==> src/rtl/vga_timing_driver_if.sv <==
// Pixel-source side of the VGA driver: coordinates out, RGB888 back.
// The master drives coordinates and the slave returns pixel_data.
interface vga_timing_driver_if #(
  parameter int COOR_WIDTH = 12
);
  logic [COOR_WIDTH-1:0] x_pixel;
  logic [COOR_WIDTH-1:0] y_pixel;
  logic                  ena;
  logic                  frame_start;
  logic [23:0]           pixel_data;

  modport master (output x_pixel, y_pixel, ena, frame_start, input pixel_data);
  modport slave  (input x_pixel, y_pixel, ena, frame_start, output pixel_data);
endinterface

==> src/rtl/vga_timing_driver.sv <==
// VGA raster timing generator: drives coordinates to a fixed-latency pixel source
// and emits hsync/vsync/de/rgb aligned to that source's returned data.
module vga_timing_driver #(
  parameter int COOR_WIDTH  = 12,
  parameter int H_ACTIVE    = 640,
  parameter int H_FP        = 16,
  parameter int H_SYNC      = 96,
  parameter int H_BP        = 48,
  parameter int V_ACTIVE    = 480,
  parameter int V_FP        = 10,
  parameter int V_SYNC      = 2,
  parameter int V_BP        = 33,
  parameter bit HS_POL      = 1'b0,
  parameter bit VS_POL      = 1'b0,
  parameter int PIX_LATENCY = 1
) (
  input  logic                vga_clk,
  input  logic                rst_n,
  vga_timing_driver_if.master pix,
  output logic                hsync,
  output logic                vsync,
  output logic                de,
  output logic [23:0]         rgb
);
  localparam int H_TOTAL = H_ACTIVE + H_FP + H_SYNC + H_BP;
  localparam int V_TOTAL = V_ACTIVE + V_FP + V_SYNC + V_BP;
  localparam int STAGES  = PIX_LATENCY + 1;

  typedef logic [COOR_WIDTH-1:0] coor_t;

  localparam coor_t H_ACT_C = coor_t'(H_ACTIVE);
  localparam coor_t HS_BEG  = coor_t'(H_ACTIVE + H_FP);
  localparam coor_t HS_END  = coor_t'(H_ACTIVE + H_FP + H_SYNC);
  localparam coor_t H_LAST  = coor_t'(H_TOTAL - 1);
  localparam coor_t V_ACT_C = coor_t'(V_ACTIVE);
  localparam coor_t VS_BEG  = coor_t'(V_ACTIVE + V_FP);
  localparam coor_t VS_END  = coor_t'(V_ACTIVE + V_FP + V_SYNC);
  localparam coor_t V_LAST  = coor_t'(V_TOTAL - 1);

  generate
    if (H_TOTAL >= 2**COOR_WIDTH || V_TOTAL >= 2**COOR_WIDTH) begin : g_bad_width
      $error("vga_timing_driver: H_TOTAL/V_TOTAL do not fit in COOR_WIDTH");
    end
    if (PIX_LATENCY < 0 || PIX_LATENCY > 4) begin : g_bad_lat
      $error("vga_timing_driver: PIX_LATENCY out of range 0..4");
    end
  endgenerate

  coor_t h_cnt, v_cnt;
  logic  active, hs_raw, vs_raw;

  // Bit 0 is the coordinate stage; bit STAGES lines up with rgb.
  logic [STAGES:0] vld_pipe, hs_pipe, vs_pipe;

  always_ff @(posedge vga_clk) begin
    if (!rst_n) begin
      h_cnt <= '0;
      v_cnt <= '0;
    end else if (h_cnt == H_LAST) begin
      h_cnt <= '0;
      v_cnt <= (v_cnt == V_LAST) ? '0 : v_cnt + coor_t'(1);
    end else begin
      h_cnt <= h_cnt + coor_t'(1);
    end
  end

  always_comb begin
    active = (h_cnt < H_ACT_C) && (v_cnt < V_ACT_C);
    hs_raw = (h_cnt >= HS_BEG) && (h_cnt < HS_END);
    vs_raw = (v_cnt >= VS_BEG) && (v_cnt < VS_END);
  end

  always_ff @(posedge vga_clk) begin
    if (!rst_n) begin
      pix.x_pixel     <= '0;
      pix.y_pixel     <= '0;
      pix.frame_start <= 1'b0;
      pix.ena         <= 1'b0;
      vld_pipe        <= '0;
      hs_pipe         <= '0;
      vs_pipe         <= '0;
      rgb             <= '0;
    end else begin
      pix.x_pixel     <= active ? h_cnt + coor_t'(1) : '0;
      pix.y_pixel     <= active ? v_cnt + coor_t'(1) : '0;
      pix.frame_start <= (h_cnt == '0) && (v_cnt == '0);
      pix.ena         <= 1'b1;
      vld_pipe        <= {vld_pipe[STAGES-1:0], active};
      hs_pipe         <= {hs_pipe[STAGES-1:0], hs_raw};
      vs_pipe         <= {vs_pipe[STAGES-1:0], vs_raw};
      // Source data for a coordinate is valid while its bit sits one stage before de.
      rgb             <= vld_pipe[STAGES-1] ? pix.pixel_data : 24'h0;
    end
  end

  assign de    = vld_pipe[STAGES];
  assign hsync = hs_pipe[STAGES] ? HS_POL : ~HS_POL;
  assign vsync = vs_pipe[STAGES] ? VS_POL : ~VS_POL;

endmodule

==> src/flat_wrapper.sv <==
// flat-port wrapper written by rule: the top's interface ports become plain ports
module vga_timing_driver_flat 
#(
  parameter int COOR_WIDTH  = 12,
  parameter int H_ACTIVE    = 640,
  parameter int H_FP        = 16,
  parameter int H_SYNC      = 96,
  parameter int H_BP        = 48,
  parameter int V_ACTIVE    = 480,
  parameter int V_FP        = 10,
  parameter int V_SYNC      = 2,
  parameter int V_BP        = 33,
  parameter bit HS_POL      = 1'b0,
  parameter bit VS_POL      = 1'b0,
  parameter int PIX_LATENCY = 1
)
  (vga_clk, rst_n, hsync, vsync, de, rgb, pix_x_pixel, pix_y_pixel, pix_ena, pix_frame_start, pix_pixel_data);
  vga_timing_driver_if #(.COOR_WIDTH(COOR_WIDTH)) pix_i ();
  input  logic vga_clk;
  input  logic rst_n;
  output logic hsync;
  output logic vsync;
  output logic de;
  output logic [23:0] rgb;
  output wire logic [$bits(pix_i.x_pixel)-1:0] pix_x_pixel;
  output wire logic [$bits(pix_i.y_pixel)-1:0] pix_y_pixel;
  output wire logic [$bits(pix_i.ena)-1:0] pix_ena;
  output wire logic [$bits(pix_i.frame_start)-1:0] pix_frame_start;
  input wire logic [$bits(pix_i.pixel_data)-1:0] pix_pixel_data;
  assign pix_x_pixel = pix_i.x_pixel;
  assign pix_y_pixel = pix_i.y_pixel;
  assign pix_ena = pix_i.ena;
  assign pix_frame_start = pix_i.frame_start;
  assign pix_i.pixel_data = pix_pixel_data;
  vga_timing_driver #(.COOR_WIDTH(COOR_WIDTH), .H_ACTIVE(H_ACTIVE), .H_FP(H_FP), .H_SYNC(H_SYNC), .H_BP(H_BP), .V_ACTIVE(V_ACTIVE), .V_FP(V_FP), .V_SYNC(V_SYNC), .V_BP(V_BP), .HS_POL(HS_POL), .VS_POL(VS_POL), .PIX_LATENCY(PIX_LATENCY)) u_core (.vga_clk(vga_clk), .rst_n(rst_n), .pix(pix_i), .hsync(hsync), .vsync(vsync), .de(de), .rgb(rgb));
endmodule
==> config.mk <==
export PLATFORM = ihp-sg13g2
export DESIGN_NAME = vga_timing_driver_flat
export DESIGN_NICKNAME = d
export VERILOG_FILES = /design/src/rtl/vga_timing_driver_if.sv /design/src/rtl/vga_timing_driver.sv /design/src/flat_wrapper.sv
export SDC_FILE = /design/constraint.sdc
export NUM_CORES = 1
export LEC_CHECK = 0
export ABC_AREA = 0
export BUFFER_PORTS_ARGS = -buffer_cell sg13g2_buf_4
export CAP_MARGIN = 15
export CORE_UTILIZATION = 35
export CTS_BUF_LIST = sg13g2_buf_2 sg13g2_buf_4 sg13g2_buf_8
export CTS_CLUSTER_DIAMETER = 60
export DETAILED_ROUTE_END_ITERATION = 10
export PLACE_DENSITY_LB_ADDON = 0.05
export SYNTH_ARGS = -nofsm -noshare
export SYNTH_HDL_FRONTEND = slang
export SYNTH_SLANG_ARGS = --single-unit
==> constraint.sdc <==
create_clock -name vga_clk -period 1.36 [get_ports vga_clk]
set_clock_uncertainty 0.1 [all_clocks]
set_input_delay 0.068 -clock vga_clk [delete_from_list [all_inputs] [get_ports vga_clk]]
set_output_delay 0.068 -clock vga_clk [all_outputs]
set_load 0.02 [all_outputs]
==> ihp-sg13g2_excerpts/config.mk <==
# From ihp-sg13g2/config.mk (excerpt)
# The design's config.mk overrides what is set with ?=.
export DONT_USE_CELLS += \
sg13g2_lgcp_1 \
sg13g2_sighold \
sg13g2_slgcp_1 \
sg13g2_dfrbp_2
export IO_PLACER_V ?= Metal2
export IO_PLACER_H ?= Metal3
export CORE_MARGIN ?= 17.5
export PLACE_DENSITY ?= 0.65
export MIN_ROUTING_LAYER    ?= Metal2
export MAX_ROUTING_LAYER    ?= Metal5
==> ihp-sg13g2_excerpts/tech.lef <==
# From ihp-sg13g2/lef/sg13g2_tech.lef (excerpt)
LAYER Metal1
  TYPE ROUTING ;
  DIRECTION HORIZONTAL ;
  PITCH 0.42 ;
  WIDTH 0.16 ;
END Metal1
LAYER Metal2
  TYPE ROUTING ;
  DIRECTION VERTICAL ;
  PITCH 0.48 ;
  WIDTH 0.20 ;
END Metal2
LAYER Metal3
  TYPE ROUTING ;
  DIRECTION HORIZONTAL ;
  PITCH 0.42 ;
  WIDTH 0.20 ;
END Metal3
LAYER Metal4
  TYPE ROUTING ;
  DIRECTION VERTICAL ;
  PITCH 0.48 ;
  WIDTH 0.20 ;
END Metal4
LAYER Metal5
  TYPE ROUTING ;
  DIRECTION HORIZONTAL ;
  PITCH 0.42 ;
  WIDTH 0.20 ;
END Metal5
# From ihp-sg13g2/lef/sg13g2_stdcell.lef (excerpt)
SITE CoreSite
  CLASS CORE ;
  SIZE 0.48 BY 3.78 ;
END CoreSite
==> ihp-sg13g2_excerpts/setRC.tcl <==
# From ihp-sg13g2/setRC.tcl (excerpt)
# Resistance in kohm and capacitance in pF, per um of wire. Final timing uses extracted values instead.
set_layer_rc -layer Metal2 -resistance 2.53519E-03 -capacitance 1.69121E-04
set_layer_rc -layer Metal3 -resistance 1.54329E-03 -capacitance 1.82832E-04
set_layer_rc -layer Metal4 -resistance 6.31424E-04 -capacitance 1.66454E-04
set_layer_rc -layer Metal5 -resistance 6.84051E-04 -capacitance 8.57431E-05
set_wire_rc -signal -resistance 2.07259E-03 -capacitance 1.73072E-04
set_wire_rc -clock -resistance 2.48603E-03 -capacitance 1.44812E-04
==> ihp-sg13g2_excerpts/cells.lib <==
/* Parts of the Liberty data used for synthesis and timing (excerpt, values as in the source). It
   holds, for a selection of cell families, the type with the most instances after synthesis of run
   1. Some cells of the worst setup path after layout of run 1 are included. Delay tables are given
   for some arcs of that path, cut to the rows and columns near its slews and loads. Of an arc's
   conditions, only those that set its delay on the path are kept. The other tables are samples, cut
   to their first index points. Other cells, attributes and tables are omitted. */
/* ihp-sg13g2/lib/sg13g2_stdcell_typ_1p20V_25C.lib */
library (sg13g2_stdcell_typ_1p20V_25C) {
  delay_model : table_lookup;
  capacitive_load_unit (1,pf);
  leakage_power_unit : "1pW";
  time_unit : "1ns";
  voltage_unit : "1V";
  nom_temperature : 25;
  nom_voltage : 1.2;
  operating_conditions (sg13g2_stdcell_typ_1p20V_25C) {
    process : 1;
    temperature : 25;
    voltage : 1.2;
  }
  power_lut_template (POWER_7x7ds1) {
    variable_1 : input_transition_time;
    variable_2 : total_output_net_capacitance;
  }
  lu_table_template (TIMING_DELAY_7x7ds1) {
    variable_1 : input_net_transition;
    variable_2 : total_output_net_capacitance;
  }
  power_lut_template (passive_POWER_7x1ds1) {
    variable_1 : input_transition_time;
  }
  cell (sg13g2_a21o_1) {
    area : 12.7008;
    pin (X) {
      direction : "output";
      function : "((A1*A2)+B1)";
      timing () {
        related_pin : "B1";
        timing_sense : positive_unate;
        timing_type : combinational;
        when : "(A1 * !A2)";
        cell_rise (TIMING_DELAY_7x7ds1) {
          index_1 ("0.0966, 0.174");
          index_2 ("0.001, 0.0234, 0.039");
          values ( \
            "0.0869486, 0.154797, 0.198204", \
            "0.1082, 0.178382, 0.221807" \
          );
        }
      }
    }
    pin (A1) {
      direction : "input";
      capacitance : 0.00271758;
      rise_capacitance : 0.00270998;
      fall_capacitance : 0.00272519;
    }
    pin (A2) {
      direction : "input";
      capacitance : 0.00280734;
      rise_capacitance : 0.00285139;
      fall_capacitance : 0.00276328;
    }
    pin (B1) {
      direction : "input";
      capacitance : 0.00263163;
      rise_capacitance : 0.00269596;
      fall_capacitance : 0.00256731;
    }
  }
  cell (sg13g2_and2_1) {
    area : 9.072;
    cell_leakage_power : 137.61;
    pin (X) {
      direction : "output";
      function : "(A*B)";
      internal_power () {
        related_pin : "B";
        rise_power (POWER_7x7ds1) {
          index_1 ("0.0186, 0.0966, 0.174");
          index_2 ("0.001, 0.0234, 0.039");
          values ( \
            "0.00794628, 0.00835555, 0.00835794", \
            "0.00769558, 0.00806195, 0.00815991", \
            "0.00764991, 0.00795531, 0.00799066" \
          );
        }
      }
    }
    pin (A) {
      direction : "input";
      capacitance : 0.00254256;
      rise_capacitance : 0.00254437;
      fall_capacitance : 0.00254074;
    }
    pin (B) {
      direction : "input";
      capacitance : 0.00253612;
      rise_capacitance : 0.0025895;
      fall_capacitance : 0.00248274;
    }
  }
  cell (sg13g2_and4_2) {
    area : 16.3296;
    pin (X) {
      direction : "output";
      function : "(A*B*C*D)";
      timing () {
        related_pin : "D";
        timing_sense : positive_unate;
        timing_type : combinational;
        cell_rise (TIMING_DELAY_7x7ds1) {
          index_1 ("0.0186, 0.0966");
          index_2 ("0.001, 0.0468");
          values ( \
            "0.16799, 0.266941", \
            "0.1966, 0.295924" \
          );
        }
      }
    }
    pin (A) {
      direction : "input";
      capacitance : 0.00237367;
      rise_capacitance : 0.00236495;
      fall_capacitance : 0.0023824;
    }
    pin (B) {
      direction : "input";
      capacitance : 0.00249258;
      rise_capacitance : 0.00253172;
      fall_capacitance : 0.00245345;
    }
    pin (C) {
      direction : "input";
      capacitance : 0.00249039;
      rise_capacitance : 0.00253879;
      fall_capacitance : 0.00244199;
    }
    pin (D) {
      direction : "input";
      capacitance : 0.0024971;
      rise_capacitance : 0.00255491;
      fall_capacitance : 0.00243929;
    }
  }
  cell (sg13g2_dfrbpq_1) {
    area : 48.9888;
    cell_leakage_power : 510.516;
    pin (Q) {
      direction : "output";
      function : "IQ";
      timing () {
        related_pin : "CLK";
        timing_sense : non_unate;
        timing_type : rising_edge;
        cell_rise (TIMING_DELAY_7x7ds1) {
          index_1 ("0.0186, 0.0966, 0.174");
          index_2 ("0.001, 0.0234");
          values ( \
            "0.156312, 0.221556", \
            "0.193883, 0.259702", \
            "0.219552, 0.28525" \
          );
        }
      }
    }
    pin (CLK) {
      direction : "input";
      capacitance : 0.00276968;
      rise_capacitance : 0.00296935;
      fall_capacitance : 0.00253673;
      internal_power () {
        rise_power (passive_POWER_7x1ds1) {
          index_1 ("0.0186, 0.0966, 0.174");
          values ( \
            "0.0110468, 0.0106605, 0.0106869" \
          );
        }
      }
    }
    pin (D) {
      direction : "input";
      capacitance : 0.00141962;
      rise_capacitance : 0.00140953;
      fall_capacitance : 0.00142972;
    }
    pin (RESET_B) {
      direction : "input";
      capacitance : 0.00508666;
      rise_capacitance : 0.00509659;
      fall_capacitance : 0.00507838;
    }
    ff (IQ,IQN) {
      clear : "RESET_B'";
      clocked_on : "CLK";
      next_state : "D";
    }
  }
  cell (sg13g2_nor2_1) {
    area : 7.2576;
    cell_leakage_power : 82.9235;
    pin (Y) {
      direction : "output";
      function : "!(A+B)";
    }
    pin (A) {
      direction : "input";
      capacitance : 0.00304068;
      rise_capacitance : 0.00301218;
      fall_capacitance : 0.00306918;
    }
    pin (B) {
      direction : "input";
      capacitance : 0.00291906;
      rise_capacitance : 0.00299277;
      fall_capacitance : 0.00284534;
    }
  }
  cell (sg13g2_nor4_1) {
    area : 10.8864;
    pin (Y) {
      direction : "output";
      function : "!(A+B+C+D)";
      timing () {
        related_pin : "C";
        timing_sense : negative_unate;
        timing_type : combinational;
        cell_rise (TIMING_DELAY_7x7ds1) {
          index_1 ("0.0966, 0.174");
          index_2 ("0.001, 0.0234");
          values ( \
            "0.121566, 0.390387", \
            "0.138547, 0.414868" \
          );
        }
      }
    }
    pin (A) {
      direction : "input";
      capacitance : 0.00298675;
      rise_capacitance : 0.0029524;
      fall_capacitance : 0.00302109;
    }
    pin (B) {
      direction : "input";
      capacitance : 0.003003;
      rise_capacitance : 0.00299387;
      fall_capacitance : 0.00301212;
    }
    pin (C) {
      direction : "input";
      capacitance : 0.00297233;
      rise_capacitance : 0.00298617;
      fall_capacitance : 0.00295848;
    }
    pin (D) {
      direction : "input";
      capacitance : 0.00283259;
      rise_capacitance : 0.00292446;
      fall_capacitance : 0.00274073;
    }
  }
  cell (sg13g2_or2_1) {
    area : 9.072;
    pin (X) {
      direction : "output";
      function : "(A+B)";
      timing () {
        related_pin : "B";
        timing_sense : positive_unate;
        timing_type : combinational;
        cell_fall (TIMING_DELAY_7x7ds1) {
          index_1 ("0.0966, 0.174");
          index_2 ("0.001, 0.0234, 0.039");
          values ( \
            "0.117977, 0.183621, 0.219802", \
            "0.140645, 0.207804, 0.244218" \
          );
        }
      }
    }
    pin (A) {
      direction : "input";
      capacitance : 0.00246875;
      rise_capacitance : 0.0024593;
      fall_capacitance : 0.00247819;
    }
    pin (B) {
      direction : "input";
      capacitance : 0.00229712;
      rise_capacitance : 0.00234896;
      fall_capacitance : 0.00224527;
    }
  }
}
* The excerpt's cells in the synthesized netlist of run 1
** Instances and area
- dfrbpq_1 :: count 83, area of all instances 4066.1 um^2
- nor2_1 :: count 41, area of all instances 297.6 um^2
- and2_1 :: count 34, area of all instances 308.4 um^2
- nor4_1 :: count 5, area of all instances 54.4 um^2
- a21o_1 :: count 4, area of all instances 50.8 um^2
- or2_1 :: count 2, area of all instances 18.1 um^2
- types not in the excerpt (21) :: count 118, area of all instances 1197.5 um^2
- all cells :: count 287, area of all instances 5992.9 um^2

* Worst setup path after layout of run 1, arc by arc
With extracted wires. A load is pins plus wire; the timer also models wire resistance, so a delay can differ from the table's value at that load.
** Start of the path
- Kind :: reg-to-reg
- Clock arrival at the launching flip-flop :: 0.3315 ns
** Arcs
- dfrbpq_1 :: timing arc CLK -> Q, edge in and out rise -> rise, input wire delay 0.0000 ns, slew at the input 0.0350 ns, fanout 2, load 0.0078 pF, cell delay 0.1840 ns
- and4_2 :: timing arc D -> X, edge in and out rise -> rise, input wire delay 0.0001 ns, slew at the input 0.0417 ns, fanout 4, load 0.0191 pF, cell delay 0.2156 ns
- nand4_1 :: timing arc D -> Y, edge in and out rise -> fall, input wire delay 0.0003 ns, slew at the input 0.0713 ns, fanout 3, load 0.0109 pF, cell delay 0.1798 ns
- or2_1 :: timing arc B -> X, edge in and out fall -> fall, input wire delay 0.0001 ns, slew at the input 0.1577 ns, fanout 6, load 0.0307 pF, cell delay 0.2193 ns
- nor4_1 :: timing arc C -> Y, edge in and out fall -> rise, input wire delay 0.0005 ns, slew at the input 0.1080 ns, fanout 1, load 0.0036 pF, cell delay 0.1550 ns
- a21o_1 :: timing arc B1 -> X, edge in and out rise -> rise, input wire delay 0.0000 ns, slew at the input 0.1301 ns, fanout 1, load 0.0031 pF, cell delay 0.1027 ns
** End of the path
- Data arrival time :: 1.3888 ns
- Required time :: 1.4751 ns
- Path slack :: 0.0863 ns

==> reports/results.ini, run 1 <==
[cells_and_area]
n_antenna_cell = 0
multi_input_area_um2 = 1730
stdcell_area_um2 = 8860
fill_cells = 944
nets = 549
area_growth_pct = 47.8
drive_gt1_frac = 0.199
regArea_um2 = 4070

[synth]
synthSimpleGateAreaFrac = 0.203
ys_seq_area_frac = 0.678
synth_area_leader_cell = dfrbpq_1
yosysMostFrequentCell = dfrbpq_1
synth_ff_type = dfrbpq_1
ys_ff_latch = 83
synth_area_leaders = dfrbpq_1, and2_1, nor2_1
synthDistinctLibCells = 27
synth_comb_area_leader = simple AND/OR/NAND/NOR gates
synth_top_area_share = 0.678
avgSynthCellArea_um2 = 20.9
synth_area_um2 = 5990
synth_compound_area_frac = 0.0315
yosys_warnings = 1
synthXorXnorAreaFrac = 0.0509
syn-instance-count = 287
synth_mux_area_frac = 0
synth_common_cells = dfrbpq_1, nor2_1, and2_1

[clock_tree]
cts_tree = built
cts_buffer_depth = 2
clk_latency_ns = 0.33
cts.sinks = 83
cts_root_buffer = buf_4
cts_buffers = 17
cts.clk_slew.worst_paths_ns = 0.04
htree_levels = 4

[detailed_routing]
vias_per_cell = 4.53
vias = 2419
avgRoutedWirePerCell_um = 19.5
drtAntennaViolNets = 0
wirelength_mm = 10.4
drtIter0Drc = 91
drc_errors = 0
dr.pass1.iters = 4

[timing]
rsz0062_at_grt = no
slew-limit-headroom = 0.907
slew_viol_final = 0
period_share = 0.937
setup-tns-final_ns = 0
max_freq_ghz = 0.785
finalHoldViolCount = 0
finalCriticalPeriod_ns = 1.27
drv_fanout = 1
setup_viol = 0
worst_pin_slew_ns = 0.233

[floorplanning]
start_util = 0.357
row_count = 34
taps = 0
core_area_um2 = 16800
dieArea_um2 = 27500
io_pins = 79
die_h_um = 166
fp.dieW_um = 166

[status]
violations = fanout limit
status = finished, violations left

[power]
vdd_drop_max_mv = 10.1
total_leakage_power_nw = 551
power.density_nw_per_um2 = 583
p_total_w = 0.00516

[global_route]
overflow = 0
grt.total_usage = 0.0551
grt_pass1_wl_mm = 17.1
grt_start_max_net_pins = 17
grt_pass1_vias = 2648
antenna_found_initial = 0

[critical_path]
timing.rr.end = u_core.v_cnt[5]$_SDFFE_PN0P_
arrival_ns = 1.39
start_kind = register
r2r_start = u_core.h_cnt[3]$_SDFF_PP0_
crit_type = reg2reg
crit_required_ns = 1.48
crit_path_max_fanout = 6
critPathCaptureType = register
regToRegSetupSlack_ns = 0.09
r2r_cells = 5

[worst_hold_path]
min_delay_path_depth = 3
hp-start = pix_pixel_data[15]
min_path_type = in2reg
hold_end = u_core.rgb[15]$_SDFF_PN0_

[run]
cap_violations = 0

[place]
numPortBuffers = 78
place_area_um2 = 7870
routabilityCongestion = 0.510
dpl.hpwl_mm = 7.52

[cell families after synthesis]
| family | Yosys count |
|---|---|
| XOR/XNOR | 21 |
| AO/OA/AOI/OAI | 19 |
| buffers and inverters | 24 |
| AND/OR/NAND/NOR | 138 |
| flip-flops | 83 |
| other | 2 |
[power breakdown]
part	total, W	internal, W	switching [W]
clock network	0.00156	0.000915	0.000641
logic	0.000249	0.000137	0.000111
registers	0.00336	0.00335	0.00000919
[sequential cells by signal (all words and copies together), names as in the netlist]
name,flops
u_core.pix.y_pixel,12
u_core.pix.ena,1
u_core.hs_pipe,3
u_core.vld_pipe,3
u_core.v_cnt,12
u_core.rgb,24
u_core.pix.frame_start,1
u_core.vs_pipe,3
u_core.h_cnt,12
u_core.pix.x_pixel,12
[placed cells by master, fill, tap and decap left out, types with 2 or more instances in the layout]
cell,n
nand4_1,12
buf_8,16
dfrbpq_1,83
tielo,5
nand3_1,10
dlygate4sd3_1,30
o21ai_1,8
and3_1,3
a21o_1,4
buf_4,81
and2_1,34
a21oi_1,6
or2_1,2
tiehi,83
nor3_1,9
inv_1,24
xor2_1,8
buf_1,30
buf_2,4
nor2_1,41
xnor2_1,13
nand2_1,16
nor4_1,4
[worst max-delay path by stage]
stage,startpoint,endpoint,slack (ns),cells after the start
floorplan,u_core.v_cnt[3]$_SDFFE_PN0P_,u_core.v_cnt[8]$_SDFFE_PN0P_,0.03,6
global placement,u_core.h_cnt[3]$_SDFF_PP0_,u_core.v_cnt[5]$_SDFFE_PN0P_,0.11,5
detailed placement,u_core.h_cnt[3]$_SDFF_PP0_,u_core.v_cnt[5]$_SDFFE_PN0P_,0.09,5
CTS,u_core.h_cnt[3]$_SDFF_PP0_,u_core.v_cnt[5]$_SDFFE_PN0P_,0.07,5
global route,u_core.v_cnt[3]$_SDFFE_PN0P_,u_core.pix.y_pixel[8]$_SDFF_PN0_,0.001,7
finish,u_core.h_cnt[3]$_SDFF_PP0_,u_core.v_cnt[5]$_SDFFE_PN0P_,0.09,5
[timing repair]
| action | in CTS | in global routing |
|---|---|---|
| hold buffers | 30 | 0 |
| setup endpoints to repair | 0 | 7 |
| resized for setup | 0 | 5 |
| setup buffers | 0 | 2 |
| endpoints found under the hold margin | 44 | 0 |
[area by class of cell]
class | count | share of cell area
multi-input combinational | 178 | 0.195
timing repair buffer | 144 | 0.215
clock inverter | 13 | 0.00799
inverter | 11 | 0.00676
clock buffer | 17 | 0.0442
sequential | 83 | 0.459
tie | 88 | 0.0721
[layer usage]
| layer | part of all wire | up-vias | GRT usage | routed length (µm) |
|---|---|---|---|---|
| Metal1 | - | 1409 | - | - |
| Metal4 | 0.0058 | 0 | 0 | 60 |
| Metal2 | 0.56 | 999 | 0.137 | 5790 |
| Metal5 | 0 | - | 0 | 0 |
| Metal3 | 0.44 | 11 | 0.0889 | 4580 |
[worst max-delay path: stages (launching register included)]
cell,delay (ns)
dfrbpq_1,0.18
and4_2,0.22
nand4_1,0.18
or2_1,0.22
nor4_1,0.16
a21o_1,0.10
[metrics by stage]
step | std cells | setup slack (ns) | util | hold slack, ns
2_1_floorplan | 373 | 0.0276 | - | 0.000230
3_3_place_gp | 472 | 0.110 | 0.469 | 0.118
3_5_place_dp | 472 | 0.0879 | 0.469 | 0.118
4_1_cts | 532 | 0.0692 | 0.526 | 0.142
5_1_grt | 534 | 0.00138 | 0.528 | 0.126
6_report | 534 | 0.0863 | 0.528 | 0.157
(Power assumes the default switching activity.)
==> run 2, diff against run 1 <==
==> constraint.sdc (replaced) <==
create_clock -name vga_clk -period 1.3 [get_ports vga_clk]
set_clock_uncertainty 0.1 [all_clocks]
set_input_delay 0.065 -clock vga_clk [delete_from_list [all_inputs] [get_ports vga_clk]]
set_output_delay 0.065 -clock vga_clk [all_outputs]
set_load 0.02 [all_outputs]
==> reports/results.ini, run 2 (synthesized netlist as in run 1, its figures left out) <==
[floorplanning]
row_count = 34  ; unchanged
die_h_um = 166  ; unchanged
io_pins = 79  ; unchanged
taps = 0  ; unchanged
fp.dieW_um = 166  ; unchanged
start_util = 0.357  ; unchanged
core_area_um2 = 16800  ; unchanged
dieArea_um2 = 27500  ; unchanged

[critical_path]
timing.rr.end = u_core.v_cnt[5]$_SDFFE_PN0P_
crit_type = reg2reg
startpoint = u_core.h_cnt[2]$_SDFF_PP0_
r2r_start = u_core.h_cnt[2]$_SDFF_PP0_
crit_required_ns = 1.41  ; -0.07 ns
critPathCapture = u_core.v_cnt[5]$_SDFFE_PN0P_
critPathCaptureType = register
regToRegSetupSlack_ns = 0.03  ; -0.05 ns
r2r_cells = 5  ; unchanged
start_kind = register
arrival_ns = 1.38  ; about the same
crit_path_max_fanout = 6  ; unchanged

[global_route]
grt_pass1_vias = 2742  ; +3.5%
grt_start_max_net_pins = 17  ; unchanged
overflow = 0  ; unchanged
antenna_found_initial = 0  ; unchanged
grt_pass1_wl_mm = 17.3  ; +1.1%
grt.total_usage = 0.0554  ; +0.000285

[clock_tree]
cts.clk_slew.worst_paths_ns = 0.04  ; about the same
cts_tree = built
cts_buffer_depth = 2  ; unchanged
cts_buffers = 17  ; unchanged
htree_levels = 4  ; unchanged
cts_root_buffer = buf_4
cts.sinks = 83  ; unchanged
clk_latency_ns = 0.33  ; about the same

[cells_and_area]
top_register = u_core.rgb
fill_cells = 921  ; -2.4%
nets = 552  ; +0.55%
drive_gt1_frac = 0.212  ; +0.0138
area_growth_pct = 48.9
mostFrequentLayoutCells = dfrbpq_1, tiehi, buf_4
stdcell_area_um2 = 8920  ; +0.70%
largest_register_ffs = 24  ; unchanged
n_antenna_cell = 0  ; unchanged
regArea_um2 = 4070  ; unchanged
multi_input_area_um2 = 1770  ; +2.2%

[timing]
worst_slack_ns = 0.0323  ; -0.0540 ns
rsz0062_at_grt = yes
slew_viol_final = 0  ; unchanged
slew-limit-headroom = 0.916  ; +0.00870
drv_fanout = 1  ; unchanged
worst_pin_slew_ns = 0.211  ; -0.0218 ns
finalHoldViolCount = 0  ; unchanged
setup_viol = 0  ; unchanged
finalCriticalPeriod_ns = 1.27  ; -0.00599 ns
max_freq_ghz = 0.789  ; +0.47%
period_share = 0.975  ; +0.0386

[detailed_routing]
wl_metal3_mm = 4.85  ; +5.9%
vias_per_cell = 4.60  ; +1.5%
dr.pass1.iters = 4  ; unchanged
metal4_length_um = 88  ; +47%
wirelength_mm = 10.5  ; +1.1%
drc_errors = 0  ; unchanged
vias = 2470  ; +2.1%
wl_metal2_mm = 5.61  ; -3.1%
drtIter0Drc = 101  ; +11%
drtAntennaViolNets = 0  ; unchanged
avgRoutedWirePerCell_um = 19.6  ; +0.55%

[run]
cap_violations = 0  ; unchanged

[status]
violations = fanout limit
status = finished, violations left

[place]
numPortBuffers = 78  ; unchanged
pre_cts_ws_ns = 0.0124  ; -0.0755 ns
dpl.hpwl_mm = 7.65  ; +1.8%
routabilityCongestion = 0.528  ; +3.5%
place_area_um2 = 7870  ; about the same

[power]
total_leakage_power_nw = 553  ; +0.34%
power.density_nw_per_um2 = 607  ; +4.2%
vdd_drop_max_mv = 11.4  ; +13%

[worst_hold_path]
min_path_type = reg2reg

==> run 2: cell count changes in the layout (fill, tap and decap cells not counted), sizes merged <==
cell | previous run | this run
buf | 131 | 135
dlygate4sd3 | 30 | 29
==> run 2: report_power, final <==
part,switching (W),total (W),internal (W)
logic,0.000117,0.000259,0.000142
clock network,0.000687,0.00164,0.000957
registers,0.00000976,0.00351,0.00350
total,0.000814,0.00542,0.00460
==> run 2: what timing repair did <==
| action | in CTS | in global routing |
|---|---|---|
| setup buffers | 0 | 5 |
| endpoints found under the setup margin | 2 | 24 |
| pin swaps | 1 | 4 |
| hold buffers | 29 | 0 |
| gates cloned | 0 | 0 |
| resized for setup | 0 | 13 |
| hold endpoints to repair | 36 | 0 |
==> run 2: how the worst min path moves through the flow <==
stage          cells after the start                          from  slack [ns]                           end
3_5_place_dp                       2             pix_pixel_data[9]        0.12      u_core.rgb[9]$_SDFF_PN0_
5_1_grt                            3            pix_pixel_data[12]        0.13     u_core.rgb[12]$_SDFF_PN0_
2_1_floorplan                      0                         rst_n      -0.003        u_core.pix.ena$_DFF_P_
6_report                           1  u_core.vs_pipe[0]$_SDFF_PN0_        0.16  u_core.vs_pipe[1]$_SDFF_PN0_
4_1_cts                            3            pix_pixel_data[12]        0.14     u_core.rgb[12]$_SDFF_PN0_
3_3_place_gp                       2            pix_pixel_data[11]        0.11     u_core.rgb[11]$_SDFF_PN0_
==> run 2: area by class of cell <==
class / count / area share
flip-flops and latches: 83 / 0.456
repair buffers: 147 / 0.216
multi-input cells: 178 / 0.198
tie cells: 88 / 0.0716
clock buffers: 17 / 0.0439
clock inverters: 13 / 0.00793
inverters: 11 / 0.00671
==> run 2: critical path: stages (launching register included) <==
cell	delay [ns]
dfrbpq_1	0.18
and4_2	0.21
nand4_1	0.21
or2_2	0.23
nor4_2	0.13
a21o_1	0.09
==> run 2: per-layer routing <==
layer | share of wire | vias to the layer above | global-route usage
Metal1 | - | 1409 | -
Metal2 | 0.53 | 1046 | 0.136
Metal3 | 0.46 | 15 | 0.0901
Metal4 | 0.0083 | 0 | 0.000657
Metal5 | 0 | - | 0
==> run 2: metrics by stage <==
step                       util  TNS (ns)  hold slack (ns)  power [W]  cells
after detailed placement  0.469         0            0.116    0.00375    473
after global routing      0.532    -0.190            0.132    0.00560    537
after CTS                 0.525         0            0.139    0.00548    532
after global placement    0.469         0            0.115    0.00375    473
final                     0.532         0            0.159    0.00542    537
after floorplan               -         0         -0.00277    0.00364    373
==> run 3, diff against run 2 <==
--- a/config.mk
+++ b/config.mk
@@ -9,9 +9,11 @@
 export BUFFER_PORTS_ARGS = -buffer_cell sg13g2_buf_4
 export CAP_MARGIN = 15
 export CORE_UTILIZATION = 35
-export CTS_BUF_LIST = sg13g2_buf_2 sg13g2_buf_4 sg13g2_buf_8
+export CTS_BUF_LIST = sg13g2_buf_16
 export CTS_CLUSTER_DIAMETER = 60
+export CTS_CLUSTER_SIZE = 4
 export DETAILED_ROUTE_END_ITERATION = 10
+export GPL_TIMING_DRIVEN = 0
 export PLACE_DENSITY_LB_ADDON = 0.05
 export SYNTH_ARGS = -nofsm -noshare
 export SYNTH_HDL_FRONTEND = slang
==> reports/results.ini, run 3 (synthesized netlist as in run 1, its figures left out) <==
[detailed_routing]
wirelength_mm = 10.5  ; about the same
wl_metal3_mm = 4.73  ; -2.4%
vias_per_cell = 4.50  ; -2.2%
top_layer = Metal4
dr.pass1.iters = 4  ; unchanged
metal4_length_um = 122  ; +39%
vias = 2447  ; -0.93%
avgRoutedWirePerCell_um = 19.4  ; -1.3%
drc_errors = 0  ; unchanged
drtAntennaViolNets = 0  ; unchanged
drtIter0Drc = 94  ; -6.9%
wl_metal2_mm = 5.69  ; +1.4%

[clock_tree]
cts_buffers = 17  ; unchanged
cts_tree = built
cts.sinks = 83  ; unchanged
clk_latency_ns = 0.21  ; -0.12 ns
cts_root_buffer = buf_16
cts.clk_slew.worst_paths_ns = 0.03  ; about the same
htree_levels = 4  ; unchanged
cts_buffer_depth = 2  ; unchanged

[timing]
finalHoldViolCount = 0  ; unchanged
period_share = 0.981  ; +0.00592
max_freq_ghz = 0.784  ; -0.60%
setup_viol = 0  ; unchanged
rsz0062_at_grt = yes
finalCriticalPeriod_ns = 1.28  ; +0.00769 ns
worst_pin_slew_ns = 0.311  ; +0.0995 ns
slew-limit-headroom = 0.876  ; -0.0397
drv_fanout = 1  ; unchanged
holdWs_ns = 0.154  ; -0.00418 ns
slew_viol_final = 0  ; unchanged

[global_route]
grt_start_max_net_pins = 17  ; unchanged
grt.total_usage = 0.0537  ; -0.00167
grt_pass1_wl_mm = 16.5  ; -4.6%
antenna_found_initial = 0  ; unchanged
grt_pass1_vias = 2519  ; -8.1%
overflow = 0  ; unchanged

[critical_path]
crit_type = reg2reg
arrival_ns = 1.27  ; -0.11 ns
slowest_delay_ns = 0.19  ; -0.04 ns
path_cells = buf_8 -> nand4_1 -> buf_2 -> nor2_2 -> nand4_1 -> a21o_1 -> a21o_1
crit_required_ns = 1.29  ; -0.12 ns
critPathCaptureType = register
start_kind = register
cpMaxStageDelayCell = nand4_1
crit_path_max_fanout = 6  ; unchanged

[power]
power.density_nw_per_um2 = 694  ; +14%
p_sw_frac = 0.147  ; -0.00323
power.internal_w = 0.00557  ; +21%
vdd_drop_max_mv = 11.3  ; -0.44%
p_sw_w = 0.000961  ; +18%
clkPwrFrac = 0.420  ; +0.116
total_leakage_power_nw = 535  ; -3.4%
sequentialPowerShare = 0.540  ; -0.108
p_comb_frac = 0.040  ; -0.008
p_total_w = 0.00653  ; +21%

[status]
status = finished, violations left
violations = fanout limit

[cells_and_area]
area_growth_pct = 57.1
top_register = u_core.rgb
largest_register_ffs = 24  ; unchanged
mostFrequentLayoutCells = tiehi, buf_4, dfrbpq_1
stdcell_area_um2 = 9410  ; +5.5%
n_antenna_cell = 0  ; unchanged
final_common_cell = tiehi
nets = 559  ; +1.3%
drive_gt1_frac = 0.252  ; +0.0395

[floorplanning]
io_pins = 79  ; unchanged
die_h_um = 166  ; unchanged
row_count = 34  ; unchanged
taps = 0  ; unchanged
fp.dieW_um = 166  ; unchanged
dieArea_um2 = 27500  ; unchanged
start_util = 0.357  ; unchanged
core_area_um2 = 16800  ; unchanged

[place]
numPortBuffers = 78  ; unchanged
routabilityCongestion = 0.530  ; +0.42%
place_area_um2 = 7810  ; -0.85%
dpl.hpwl_mm = 7.35  ; -3.9%

[worst_hold_path]
min_path_type = reg2reg

[run]
cap_violations = 0  ; unchanged

[run 3: changes by cell type in the layout (fill, tap and decap cells not counted), sizes merged]
| cell | delta |
|---|---|
| buf | +11 |
| dlygate4sd3 | -4 |
[run 3: layer usage]
| layer | GRT usage | up-vias |
|---|---|---|
| Metal1 | - | 1428 |
| Metal2 | 0.132 | 994 |
| Metal3 | 0.0876 | 25 |
| Metal4 | 0 | 0 |
| Metal5 | 0 | - |
[run 3: metrics by stage]
stage	std cells	worst slack, ns	util	setup TNS (ns)
finish	544	0.0246	0.561	0
global route	544	-0.0659	0.561	-0.192
CTS	525	0.00149	0.551	0
detailed placement	459	-0.338	0.465	-6.44
global placement	451	-0.227	0.462	-2.86
floorplan	373	0.000203	-	0
[run 3: power by group through the flow]
stage                     Clock, W  Sequential [W]  Combinational (W)
final                      0.00275         0.00353           0.000258
after CTS                  0.00282         0.00353           0.000251
after global routing       0.00291         0.00353           0.000286
after detailed placement         0         0.00355           0.000200
after floorplan                  0         0.00357          0.0000641
after global placement           0         0.00355           0.000193
[run 3: layout make-up]
type                       instances  area [µm²]
multi-input combinational        178        1760
clock buffer                      17         771
timing repair buffer             144        1910
clock inverter                    13        70.8
sequential                        83        4090
fill                             904        7360
inverter                          11        59.9
buffer                            10         109
tie                               88         639
[run 3: timing repair]
item,in CTS,in global routing
setup buffers,12,21
resized for setup,20,19
pin swaps,7,17
hold endpoints to repair,26,0
hold buffers,25,0
gates cloned,0,0
endpoints found under the setup margin,38,36
[run 3: path summary, 6_finish.rpt]
path / start / endpoint / slack (ns) / depth (start not counted)
min reg2reg: u_core.hs_pipe[1]$_SDFF_PN0_ / u_core.hs_pipe[2]$_SDFF_PN0_ / 0.15 / 1
max: u_core.v_cnt[3]$_SDFFE_PN0P_ / u_core.v_cnt[8]$_SDFFE_PN0P_ / 0.02 / 7
max reg2reg: u_core.v_cnt[3]$_SDFFE_PN0P_ / u_core.v_cnt[8]$_SDFFE_PN0P_ / 0.02 / 7
min: u_core.hs_pipe[1]$_SDFF_PN0_ / u_core.hs_pipe[2]$_SDFF_PN0_ / 0.15 / 1
[run 3: critical path, delay by kind of cell, from the launching register on]
| kind | cells | cell delay [ns] |
|---|---|---|
| AND/OR/NAND/NOR | 3 | 0.40 |
| AO/OA/AOI/OAI | 2 | 0.28 |
| buffers and inverters | 2 | 0.20 |
| flip-flops | 1 | 0.18 |
